<file path="src/rtl/sw_pkg.sv">
// Shared constants and types for the base feeder.
// Holds chunk geometry, base codes and read FSM states.
package sw_pkg;

    localparam int PE_ARRAY_SIZE     = 4;
    localparam int PE_ARRAY_SIZE_LOG = 2;

    typedef enum logic [1:0] {
        BASE_A = 2'd0,
        BASE_C = 2'd1,
        BASE_G = 2'd2,
        BASE_T = 2'd3
    } base_t;

    typedef enum logic [1:0] {
        ST_IDLE = 2'd0,
        ST_PEND = 2'd1,
        ST_EMIT = 2'd2,
        ST_END  = 2'd3
    } rd_state_t;

endpackage

</file>
<file path="src/rtl/s_chunk_packer.sv">
// One chunk buffer: packs bases in arrival order, then seals
// with a count and a last flag until it is freed.
module s_chunk_packer
    import sw_pkg::*;
#(
    parameter int N  = PE_ARRAY_SIZE,
    parameter int LG = PE_ARRAY_SIZE_LOG
) (
    input  logic          clk,
    input  logic          rst,
    input  logic          push,
    input  logic [1:0]    base,
    input  logic          last_in,
    input  logic          free,
    output logic [2*N-1:0] data,
    output logic [LG:0]   cnt,
    output logic          sealed,
    output logic          last
);

    always_ff @(posedge clk) begin
        if (rst || free) begin
            data   <= '0;
            cnt    <= '0;
            sealed <= 1'b0;
            last   <= 1'b0;
        end else if (push && !sealed) begin
            data[{cnt[LG-1:0], 1'b0} +: 2] <= base;
            cnt <= cnt + 1'b1;
            if (cnt == (LG+1)'(N-1) || last_in) begin
                sealed <= 1'b1;
                last   <= last_in;
            end
        end
    end

endmodule

</file>
<file path="src/rtl/s_feeder.sv">
// Ping-pong base feeder: packs host bases into chunks and hands
// one chunk per request to the calculator, ending with o_done.
module s_feeder #(
    parameter int PE_ARRAY_SIZE     = sw_pkg::PE_ARRAY_SIZE,
    parameter int PE_ARRAY_SIZE_LOG = sw_pkg::PE_ARRAY_SIZE_LOG
) (
    input  logic                         clk,
    input  logic                         rst,
    input  logic                         i_clear,
    input  logic [1:0]                   i_base,
    input  logic                         i_base_valid,
    input  logic                         i_base_last,
    output logic                         o_base_ready,
    input  logic                         i_request_s,
    output logic [2*PE_ARRAY_SIZE-1:0]   o_s,
    output logic [PE_ARRAY_SIZE_LOG:0]   o_s_valid,
    output logic                         o_s_strobe,
    output logic                         o_done
);
    import sw_pkg::*;

    localparam int N  = PE_ARRAY_SIZE;
    localparam int LG = PE_ARRAY_SIZE_LOG;

    rd_state_t      state;
    logic           clr;
    logic           wr_sel;
    logic           rd_sel;
    logic           last_seen;
    logic           eos_pend;
    logic           marker;
    logic           done_q;
    logic           accept;
    logic           seal_now;
    logic           avail;
    logic           emit_chunk;
    logic           fin_now;
    logic [2*N-1:0] data [2];
    logic [LG:0]    cnt [2];
    logic [1:0]     sealed;
    logic [1:0]     last;
    logic [1:0]     push;
    logic [1:0]     free;

    assign clr        = rst | i_clear;
    assign accept     = i_base_valid & o_base_ready;
    assign seal_now   = accept & ((cnt[wr_sel] == (LG+1)'(N-1)) | i_base_last);
    // With no sealed buffer the read pointer sits on the write buffer,
    // so a seal happening this cycle is visible to the request.
    assign avail      = sealed[rd_sel] | seal_now;
    assign emit_chunk = (state == ST_EMIT) & ~marker;
    assign fin_now    = marker | (last[rd_sel] & (cnt[rd_sel] != (LG+1)'(N)));

    for (genvar g = 0; g < 2; g++) begin : g_buf
        assign push[g] = accept & (wr_sel == 1'(g));
        assign free[g] = emit_chunk & (rd_sel == 1'(g));

        s_chunk_packer #(.N(N), .LG(LG)) u_pack (
            .clk    (clk),
            .rst    (clr),
            .push   (push[g]),
            .base   (i_base),
            .last_in(i_base_last),
            .free   (free[g]),
            .data   (data[g]),
            .cnt    (cnt[g]),
            .sealed (sealed[g]),
            .last   (last[g])
        );
    end

    assign o_s_strobe   = (state == ST_EMIT);
    assign o_done       = done_q | (o_s_strobe & fin_now);
    assign o_base_ready = ~sealed[wr_sel] & ~last_seen & ~o_done;
    assign o_s          = emit_chunk ? data[rd_sel] : '0;
    assign o_s_valid    = emit_chunk ? cnt[rd_sel] : '0;

    always_ff @(posedge clk) begin
        if (clr) begin
            state     <= ST_IDLE;
            wr_sel    <= 1'b0;
            rd_sel    <= 1'b0;
            last_seen <= 1'b0;
            eos_pend  <= 1'b0;
            marker    <= 1'b0;
            done_q    <= 1'b0;
        end else begin
            if (accept && i_base_last)
                last_seen <= 1'b1;
            if (seal_now)
                wr_sel <= ~wr_sel;
            case (state)
                ST_IDLE: begin
                    if (i_request_s) begin
                        if (eos_pend) begin
                            state    <= ST_EMIT;
                            marker   <= 1'b1;
                            eos_pend <= 1'b0;
                        end else if (avail) begin
                            state <= ST_EMIT;
                        end else begin
                            state <= ST_PEND;
                        end
                    end
                end
                ST_PEND: begin
                    if (seal_now)
                        state <= ST_EMIT;
                end
                ST_EMIT: begin
                    marker <= 1'b0;
                    if (!marker)
                        rd_sel <= ~rd_sel;
                    if (fin_now) begin
                        state  <= ST_END;
                        done_q <= 1'b1;
                    end else begin
                        state <= ST_IDLE;
                        // A full last chunk still owes an end-marker.
                        if (last[rd_sel])
                            eos_pend <= 1'b1;
                    end
                end
                ST_END:  state <= ST_END;
                default: state <= ST_IDLE;
            endcase
        end
    end

endmodule
</file>
<file path="config.mk">
export PLATFORM = ihp-sg13g2
export DESIGN_NAME = s_feeder
export DESIGN_NICKNAME = d
export VERILOG_FILES = /design/src/rtl/sw_pkg.sv /design/src/rtl/s_chunk_packer.sv /design/src/rtl/s_feeder.sv
export SDC_FILE = /design/constraint.sdc
export NUM_CORES = 1
export LEC_CHECK = 0
export BUFFER_PORTS_ARGS = -buffer_cell sg13g2_buf_2
export CORE_ASPECT_RATIO = 0.5
export CORE_MARGIN = 20
export CORE_UTILIZATION = 32
export CTS_CLUSTER_DIAMETER = 50
export CTS_CLUSTER_SIZE = 4
export DETAILED_ROUTE_END_ITERATION = 16
export SKIP_CTS_REPAIR_TIMING = 1
export SLEW_MARGIN = 25
export SYNTH_ARGS = -nofsm -noshare
export SYNTH_HDL_FRONTEND = slang
export SYNTH_SLANG_ARGS = --single-unit
</file>
<file path="constraint.sdc">
create_clock -name clk -period 1.3 [get_ports clk]
set_input_delay 0.195 -clock clk [delete_from_list [all_inputs] [get_ports clk]]
set_output_delay 0.195 -clock clk [all_outputs]
set_load 0.03 [all_outputs]
</file>
Word-level counts from Yosys, hierarchy flattened
Cells that the tools add are included.
{"block": "word_totals", "elab_cells": 113, "reg_bits": 34, "inputBits": 8, "out_inout_bits": 14}
{"block": "classes", "n_mux": 32, "shifts": 4, "n_addsub": 4, "n_lt_le_gt_ge": 4, "bitwise": 24, "reduce_logical": 18, "n_eq_ne": 12}
{"op": "$mux 8", "count": 4}
{"op": "$mux 3", "count": 7}
{"op": "$bwmux 8", "count": 2}
{"op": "$shift 2x5->8 const A", "count": 2}
{"op": "$shiftx 2x5->8", "count": 2}
{"op": "$and 1x1->1", "count": 11}
{"op": "$mux 1", "count": 11}
{"op": "$mux 2", "count": 5}
{"op": "$neg 3->5", "count": 2}
{"op": "$reduce_and 2->1", "count": 5}
{"op": "$eq 3x2->1 const B", "count": 3}
{"op": "$ne 2x2->1 const B", "count": 4}
{"op": "$pmux 2 s4", "count": 1}
{"op": "$add 3x1->3 const B", "count": 2}
{"op": "$not 1->1", "count": 6}
{"op": "$or 1x1->1", "count": 5}
{"op": "$eq 2x2->1 const B", "count": 2}
{"op": "$ge 2x2->1 const B", "count": 2}
{"op": "$logic_or 1x1->1", "count": 4}
{"op": "$lt 1x2->1 const B", "count": 2}
{"op": "$not 1->2", "count": 2}
{"op": "$pmux 1 s2", "count": 2}
{"op": "$reduce_and 4->1", "count": 1}
{"op": "$logic_and 1x1->1", "count": 3}
{"op": "other kinds (7)", "count": 8}

Depth between registers and ports, before layout
Gate-level depths: netlist of run 1.
{"block": "logic_depth", "depth_word": 18, "ltp_mapped": 8, "mapped_depth_nobuf": 6}

Modules after synthesis
A second synthesis of run 1 with hierarchy kept.
{"block": "unflattened", "hier_cells": 219, "area_unflattened_um2": 3525.3}
{"module": "s_chunk_packer", "seq_area_each_um2": 636.9, "cells_per_inst": 55, "n_inst": 2, "area_per_inst_um2": 1121.3}
{"module": "s_feeder", "seq_area_each_um2": 391.9, "cells_per_inst": 109, "n_inst": 1, "area_per_inst_um2": 1282.7}

Least setup slack after synthesis of run 1
No wires, ideal clock.
{"block": "synth_timing", "path_type": "reg-to-output", "startpoint": "register rd_sel", "endpoint": "output port o_base_ready", "required_time_ns": 1.105, "n_path_buf": 2, "slack_ns": 0.007, "stages_incl_launch_ff": 8, "arrival_time_ns": 1.098, "cell_sequence": "dfrbpq_1 -> buf_2 -> nor2b_1 -> a22oi_1 -> nand2_1 -> buf_1 -> nand2_1 -> nor2b_1"}
{"block": "synth_via", "elab_chain_len": 11, "elab_cells_between_ends": 13, "classes_between": "eq/ne (1); mux (5); bitwise (7)"}
{"element": "from (decl)", "line_no": "s_feeder.sv:28", "text": "logic rd_sel;"}
{"element": "from (signal assigned)", "line_no": "s_feeder.sv:113", "text": "rd_sel <= ~rd_sel;"}
{"element": "$not 1->2 (not written as such)", "line_no": "s_feeder.sv:52", "text": "assign fin_now = marker | (last[rd_sel] & (cnt[rd_sel] != (LG+1)'(N)));"}
{"element": "$mux 3 (not written as such) (3 in a row)", "line_no": "s_feeder.sv:52"}
{"element": "$ne 3x3->1", "line_no": "s_feeder.sv:52"}
{"element": "$and 1x1->1 *", "line_no": "s_feeder.sv:52"}
{"element": "$or 1x1->1 *", "line_no": "s_feeder.sv:52"}
{"element": "$and 1x1->1 *", "line_no": "s_feeder.sv:73", "text": "assign o_done = done_q | (o_s_strobe & fin_now);"}
{"element": "$or 1x1->1 *", "line_no": "s_feeder.sv:73"}
{"element": "named net o_done", "line_no": "s_feeder.sv:18", "text": "output logic o_done"}
{"element": "$not 1->1 *", "line_no": "s_feeder.sv:74", "text": "assign o_base_ready = ~sealed[wr_sel] & ~last_seen & ~o_done;"}
{"element": "$and 1x1->1 *", "line_no": "s_feeder.sv:74"}
{"element": "to (decl)", "line_no": "s_feeder.sv:13", "text": "output logic o_base_ready,"}
Mark *: on every way through the listed nets, which the timed path passes. The rest lies on a longest branch. The select of a mux whose other input is x is not followed.

Final worst setup path of run 1
{"block": "layout_timing", "startpoint": "register wr_sel", "endpoint": "register g_buf[0].u_pack.data[7]"}
{"block": "layout_via", "elab_chain_len": 8, "elab_cells_between_ends": 9, "classes_between": "mux (2); bitwise (6); reduce/logical (1)"}
{"element": "from (decl)", "line_no": "s_feeder.sv:27", "text": "logic wr_sel;"}
{"element": "from (signal assigned)", "line_no": "s_feeder.sv:91", "text": "wr_sel <= ~wr_sel;"}
{"element": "$mux 1 (not written as such) (2 in a row)", "line_no": "s_feeder.sv:74"}
{"element": "$not 1->1", "line_no": "s_feeder.sv:74"}
{"element": "$and 1x1->1 (2 in a row)", "line_no": "s_feeder.sv:74"}
{"element": "$and 1x1->1", "line_no": "s_feeder.sv:46", "text": "assign accept = i_base_valid & o_base_ready;"}
{"element": "$and 1x1->1 *", "line_no": "s_feeder.sv:55", "text": "assign push[g] = accept & (wr_sel == 1'(g));"}
{"element": "$logic_and 1x1->1 *", "line_no": "s_chunk_packer.sv:27", "text": "end else if (push && !sealed) begin"}
{"element": "to (signal, indexed assignment)", "line_no": "s_chunk_packer.sv:28", "text": "data[{cnt[LG-1:0], 1'b0} +: 2] <= base;"}
{"element": "to (decl)", "line_no": "s_chunk_packer.sv:15", "text": "output logic [2*N-1:0] data,"}
Every way passes the cells marked *; elsewhere a longest branch is shown, timed or not. The select of a mux whose other input is x is not followed.
A chain may end at the register's enable or synchronous reset.

==> results by group, run 1 <==
Status
  – Outcome: completed

Worst setup path
  – Setup slack of the most critical reg-to-reg path: slightly below 10 ps
  – Critical path type: reg -> reg
  – Critical Path Fanout Max: 5
  – Reg-to-Reg End: g_buf[0].u_pack.data[7]
  – Launch point of the worst reg-to-reg path: wr_sel
  – Category of the worst setup path capture point: flip-flop
  – Register-to-Register Path Depth: 6
  – Startpoint type of the worst setup path: flip-flop
  – CP required: 1350 ps
  – Crit path arrival time: around 1300 ps

Hold path
  – Hold Path End: g_buf[1].u_pack.last
  – Worst Hold Class: in -> reg
  – Instance count along the most critical hold path: 3
  – Hold Crit Start: i_base_last

Pwr
  – Maximum resistive drop on vdd: around 5.4 mV
  – Total Power Consumption: 2410 uW
  – Power density over the cells: between 500 and 600 nW/um2
  – Leakage power of the design: just over 0.4 uW

Cells and area
  – Most used cells in the layout excluding fill and tap cells: buf_1 (41), and2_1 (36), tiehi (34)
  – Share of cells above drive strength 1: 15.6%
  – Number of nets in the layout: 356
  – Most common cell after layout, fill and taps aside: buf_1
  – Antenna diodes: 0
  – Synth-to-Final Area Change: 27.4%

STA
  – Final worst path period share: ~99%
  – Max-fanout violation count: 0
  – Final Hold Fails: 0
  – Max-Slew Margin vs Limit: ~90%
  – Final setup fails: 0
  – Worst-Margin Slew: roughly 250 ps
  – Final Hold Slack: roughly 240 ps
  – Worst Clk Skew: ~4.7 ps
  – Final critical delay including setup and external delays: between 1000 and 1500 ps
  – Max Transition Viols Final: 0
  – RSZ-0062 raised after global routing: yes
  – Fmax: a little under 800 MHz

Synth
  – Number of storage elements in the synthesis netlist: 34
  – Register area share after synthesis: between 40 and 50%
  – Post-synthesis cell type count: 29
  – Area of the mapped netlist: roughly 3700 um2
  – Cells after Synth: between 200 and 250
  – Number of warnings reported in the yosys synthesis log: 1
  – Average cell area after synthesis: ~15 um2

Floorplanning
  – Floorplan row count: 19
  – Io pins: 22
  – Initial cell density of the core: 34.1%
  – Chip width: between 150 and 200 um
  – Overall die area: approximately 22000 um2
  – Die Y-Extent: roughly 120 um
  – Placeable core region: about 11000 um2
  – N_taps: 0

Placement
  – Final HPWL from detailed placement: roughly 6.0 mm
  – Count of input and output buffers: 21
  – Weighted congestion reported at the end of routability-driven placement: 0.476

Routing
  – DRT Pass-1 Iters: 4
  – Count of antenna-violating nets left after detailed routing: 0
  – Number of DRC markers after the initial detailed-route iteration: between 100 and 150
  – Via density per instance: 5.48
  – Routed WL: about 7.7 mm
  – Number of DRC violations after detailed routing: 0
  – Average routed wire per standard cell: between 20 and 25 um
  – Total via count in the routed design: 1930

Global routing
  – Maximum number of pins on one net before global-route repair: 9
  – Overall Global Routing Usage: 4.72%
  – Global-route wire length before repair: 12.0 mm
  – Initial antenna violation count: 0
  – Gr ovfl total: 0
  – Via count of the first global-routing pass: 2024

Clock network
  – TritonCTS Sinks: 34
  – Number of buffers on the longest clock path: 2
  – Inserted Clock Buffers: 9
  – CTS HTree Levels: 3
  – Buffer cell driving the clock tree root: buf_8
  – Reg clk slew, reported paths: 30 ps
  – TritonCTS clock tree: done
  – Clock network latency to the later pin of the worst-skew pair: 170 ps

Job
  – Number of maximum-capacitance violations: 0
per-layer routing:
metal / track usage, % / vias up / wire length, um
Metal1: - / 1043 / -
Metal2: 11.1 / 842 / 3970
Metal3: 8.09 / 45 / 3520
Metal4: 0 / 0 / 228
Metal5: 0 / - / 0
through the flow:
stage	cells	worst slack [ps]	TNS, ps	cell area [um2]	util [%]
after floorplan	277	6.95	0	3980	-
after global placement	320	-5.95	-6.36	4310	39.4
after detailed placement	320	-21.7	-38.8	4310	39.4
after CTS	335	-84.8	-536	4560	41.6
after global routing	352	-72.3	-474	4760	43.4
final	352	9.72	0	4760	43.4
sequential cells by signal (all words and copies together) (netlist names):
| register | count |
|---|---|
| state | 2 |
| g_buf.u_pack.last | 2 |
| last_seen | 1 |
| done_q | 1 |
| rd_sel | 1 |
| eos_pend | 1 |
| wr_sel | 1 |
| g_buf.u_pack.data | 16 |
| marker | 1 |
| g_buf.u_pack.sealed | 2 |
| g_buf.u_pack.cnt | 6 |
worst max-delay path by stage:
stage | slack, ps | cells after the start | to | start
6_report | 10 | 6 | g_buf[0].u_pack.data[7] | wr_sel
5_1_grt | -70 | 6 | g_buf[1].u_pack.data[6] | wr_sel
4_1_cts | -80 | 5 | o_s[3] | marker
3_5_place_dp | -20 | 6 | g_buf[1].u_pack.data[7] | wr_sel
3_3_place_gp | -6 | 6 | g_buf[1].u_pack.data[7] | wr_sel
2_1_floorplan | 7 | 7 | o_base_ready | rd_sel
cells by family after synthesis:
family                 synth area share (%)
other                                 0.194
AND/OR/NAND/NOR                        29.4
buffers and inverters                  4.27
AO/OA/AOI/OAI                          11.0
flip-flops                             44.6
XOR/XNOR                              0.389
multiplexers                           10.2
cell usage after synthesis:
| cell type | number | share of area, % |
|---|---|---|
| or3_1 | 2 | 0.68 |
| nor2b_1 | 4 | 0.97 |
| tiehi | 1 | 0.19 |
| nor4_1 | 1 | 0.29 |
| buf_4 | 1 | 0.39 |
| nand3_1 | 9 | 2.2 |
| buf_1 | 8 | 1.6 |
| inv_1 | 11 | 1.6 |
| nor3_2 | 1 | 0.44 |
| nor4_2 | 1 | 0.58 |
| nand4_1 | 7 | 2.0 |
| nor2_1 | 25 | 4.9 |
| a22oi_1 | 1 | 0.29 |
| nand3b_1 | 2 | 0.68 |
| a221oi_1 | 1 | 0.39 |
| buf_2 | 3 | 0.73 |
| dfrbpq_1 | 34 | 45 |
| a21oi_2 | 1 | 0.39 |
| a21oi_1 | 26 | 6.3 |
| a21o_1 | 2 | 0.68 |
| mux2_1 | 21 | 10 |
| nand2b_1 | 5 | 1.2 |
| or4_1 | 3 | 1.2 |
| and2_1 | 37 | 9.0 |
| nand2_1 | 11 | 2.1 |
| or2_1 | 3 | 0.73 |
| o21ai_1 | 12 | 2.9 |
| xnor2_1 | 1 | 0.39 |
| nor3_1 | 10 | 2.4 |
where the power goes:
part	internal (uW)	switching, uW
Sequential	1430	5.89
Combinational	59.6	90.0
Clock	521	300
Total	2010	396
cell type report:
class	count	area (um2)
multi-input combinational	186	1950
clock buffer	9	212
sequential	34	1670
timing repair buffer	72	590
tie	34	247
fill	681	6200
inverter	11	59.9
clock inverter	6	32.7
critical path, stage by stage (launching register included):
cell,delay [ps]
dfrbpq_2,190
mux2_1,180
nor3_2,190
nand2_2,120
buf_1,100
or4_1,250
mux2_1,150
Power figures use the tool's default switching activity.
==> inputs of run 2 (changes only) <==
CORE_ASPECT_RATIO = unset   (was 0.5)
CORE_UTILIZATION = 54   (was 32)
PLACE_DENSITY = 0.75   (was unset)
==> run 2 against run 1 <==
Effect of this change: cell count shrank 2.8%; core utilization is 27 points higher; die area decreased by 32%; worst setup slack better by 38 ps; register-to-register slack improved by 40 ps; largest cell class unchanged; non-clock buffer count shrank 10; largest power group unchanged; maximum frequency grew 3.0%; first-iteration DRC count decreased by 63%; critical path type unchanged; sequential share of layout area is 1.1 points higher; clock skew increased by 3.9 ps; count of clock-buffer cells in the layout did not move.
==> results by group, run 2 (same netlist as run 1, synthesis figures left out) <==
STA
  – Fmax: 799 MHz
  – Final Hold Slack: roughly 190 ps
  – Max-fanout violation count: 0
  – Max-Slew Margin vs Limit: 88.3%
  – RSZ-0062 raised after global routing: yes
  – Final worst path period share: 96.3%
  – Summed negative setup slack over all endpoints: 0 ps
  – Final setup fails: 0
  – Worst-Margin Slew: about 290 ps
  – Least setup slack across all paths after layout: roughly 48 ps
  – Final critical delay including setup and external delays: 1250 ps
  – Worst Clk Skew: between 8 and 9 ps
  – Max Transition Viols Final: 0
  – Final Hold Fails: 0

Routing
  – Number of DRC violations after detailed routing: 0
  – Count of antenna-violating nets left after detailed routing: 0
  – Routed WL: between 7 and 8 mm
  – Average routed wire per standard cell: ~21 um
  – DRT Pass-1 Iters: 4
  – Via density per instance: about 5.5
  – Number of DRC markers after the initial detailed-route iteration: 41
  – Total via count in the routed design: 1891

Clock network
  – Number of buffers on the longest clock path: 2
  – Buffer cell driving the clock tree root: buf_4
  – TritonCTS Sinks: 34
  – Reg clk slew, reported paths: around 50 ps
  – Inserted Clock Buffers: 9
  – CTS HTree Levels: 3
  – Clock network latency to the later pin of the worst-skew pair: ~230 ps
  – TritonCTS clock tree: done

Pwr
  – Power density over the cells: roughly 460 nW/um2
  – Leakage power of the design: 0.141 uW
  – Maximum resistive drop on vdd: 7.75 mV
  – Total Power Consumption: 2110 uW

Cells and area
  – Antenna diodes: 0
  – Most used cells in the layout excluding fill and tap cells: and2_1 (37), tiehi (34), buf_2 (31)
  – Area of the multi-input gates: 1930 um2
  – Most common cell after layout, fill and taps aside: and2_1
  – Register area: 1670 um2
  – Core utilization of the finished layout: a little over two thirds
  – Synth-to-Final Area Change: 23.7%
  – Largest register FFs: 16
  – Number of nets in the layout: ~350
  – Fill cells: between 300 and 400
  – Share of cells above drive strength 1: between 10% and 20%
  – Top flop regs: g_buf.u_pack.data x16, g_buf.u_pack.cnt x6
  – Register name with the most flops: g_buf.u_pack.data

Global routing
  – Maximum number of pins on one net before global-route repair: 9
  – Global-route wire length before repair: around 11 mm
  – Via count of the first global-routing pass: around 1.9k
  – Overall Global Routing Usage: roughly 6.6%
  – Gr ovfl total: 0
  – Initial antenna violation count: 0

Placement
  – Setup Slack @ Placement: 60.7 ps
  – Final HPWL from detailed placement: 5.67 mm
  – Weighted congestion reported at the end of routability-driven placement: between 0.4 and 0.5
  – Count of input and output buffers: 21

Worst setup path
  – Critical Path Fanout Max: 4
  – Critical path type: reg -> reg
  – Category of the worst setup path capture point: flip-flop
  – Highest cell delay on the worst timing path: ~190 ps
  – Startpoint type of the worst setup path: flip-flop
  – Highest-delay cell along the critical path: dfrbpq_1
  – Most Frequent Cell on Critical Path: mux2_1
  – Setup slack of the most critical reg-to-reg path: 50 ps
  – Ordered cell list for the critical path: mux2_1, nor3_2, buf_2, nand4_1, nor2_2, mux2_1
  – CP required: ~1400 ps
  – Crit path arrival time: ~1400 ps
  – Register-to-Register Path Depth: 6

Floorplanning
  – Floorplan row count: 21
  – Initial cell density of the core: between 50% and 60%
  – Placeable core region: around 6600 um2
  – Chip width: about 120 um
  – Io pins: 22
  – Die Y-Extent: between 100 and 150 um
  – N_taps: 0
  – Overall die area: 15200 um2

Hold path
  – Instance count along the most critical hold path: 3
  – Worst Hold Class: in -> reg

Status
  – Outcome: completed

Job
  – Number of maximum-capacitance violations: 0
## run 2: cell count changes in the layout (fill, tap and decap cells not counted), sizes merged
cell,before,now
buf,81,71
## run 2: worst max-delay path, delay by kind of cell, from the launching register on
kind          cells  cell delay, ps
flops             1             190
buf+inv           1             140
mux               2             360
simple gates      3             460
## run 2: worst paths after layout
check | startpoint | endpoint
max | wr_sel | g_buf[1].u_pack.data[7]
min | i_base_last | g_buf[0].u_pack.last
max reg2reg | wr_sel | g_buf[1].u_pack.data[7]
min reg2reg | eos_pend | eos_pend
## run 2: where the power goes
| part | internal [uW] | switching (uW) |
|---|---|---|
| registers | 1430 | 7.56 |
| clock network | 267 | 267 |
| logic | 56.6 | 83.9 |
## run 2: per-stage QoR
stage               instances  area [um2]
floorplan                 277        3980
global placement          319        4320
detailed placement        319        4320
CTS                       334        4480
global route              342        4620
finish                    342        4620
## run 2: area by class of cell
class	count	share of cell area (%)
Timing Repair Buffer	62	11.9
Tie cell	34	5.34
Clock buffer	9	2.83
Multi-Input combinational cell	186	41.6
Inverter	11	1.37
Clock inverter	6	0.706
Sequential cell	34	36.2
## run 2: routing by layer
metal / global-route usage (%) / wire length [um] / vias up / share of wire, %
Metal5: 0 / 12 / - / 0.17
Metal4: 0 / 275 / 2 / 3.8
Metal3: 10.3 / 3090 / 42 / 43
Metal2: 16.7 / 3830 / 823 / 53
Metal1: - / - / 1024 / -
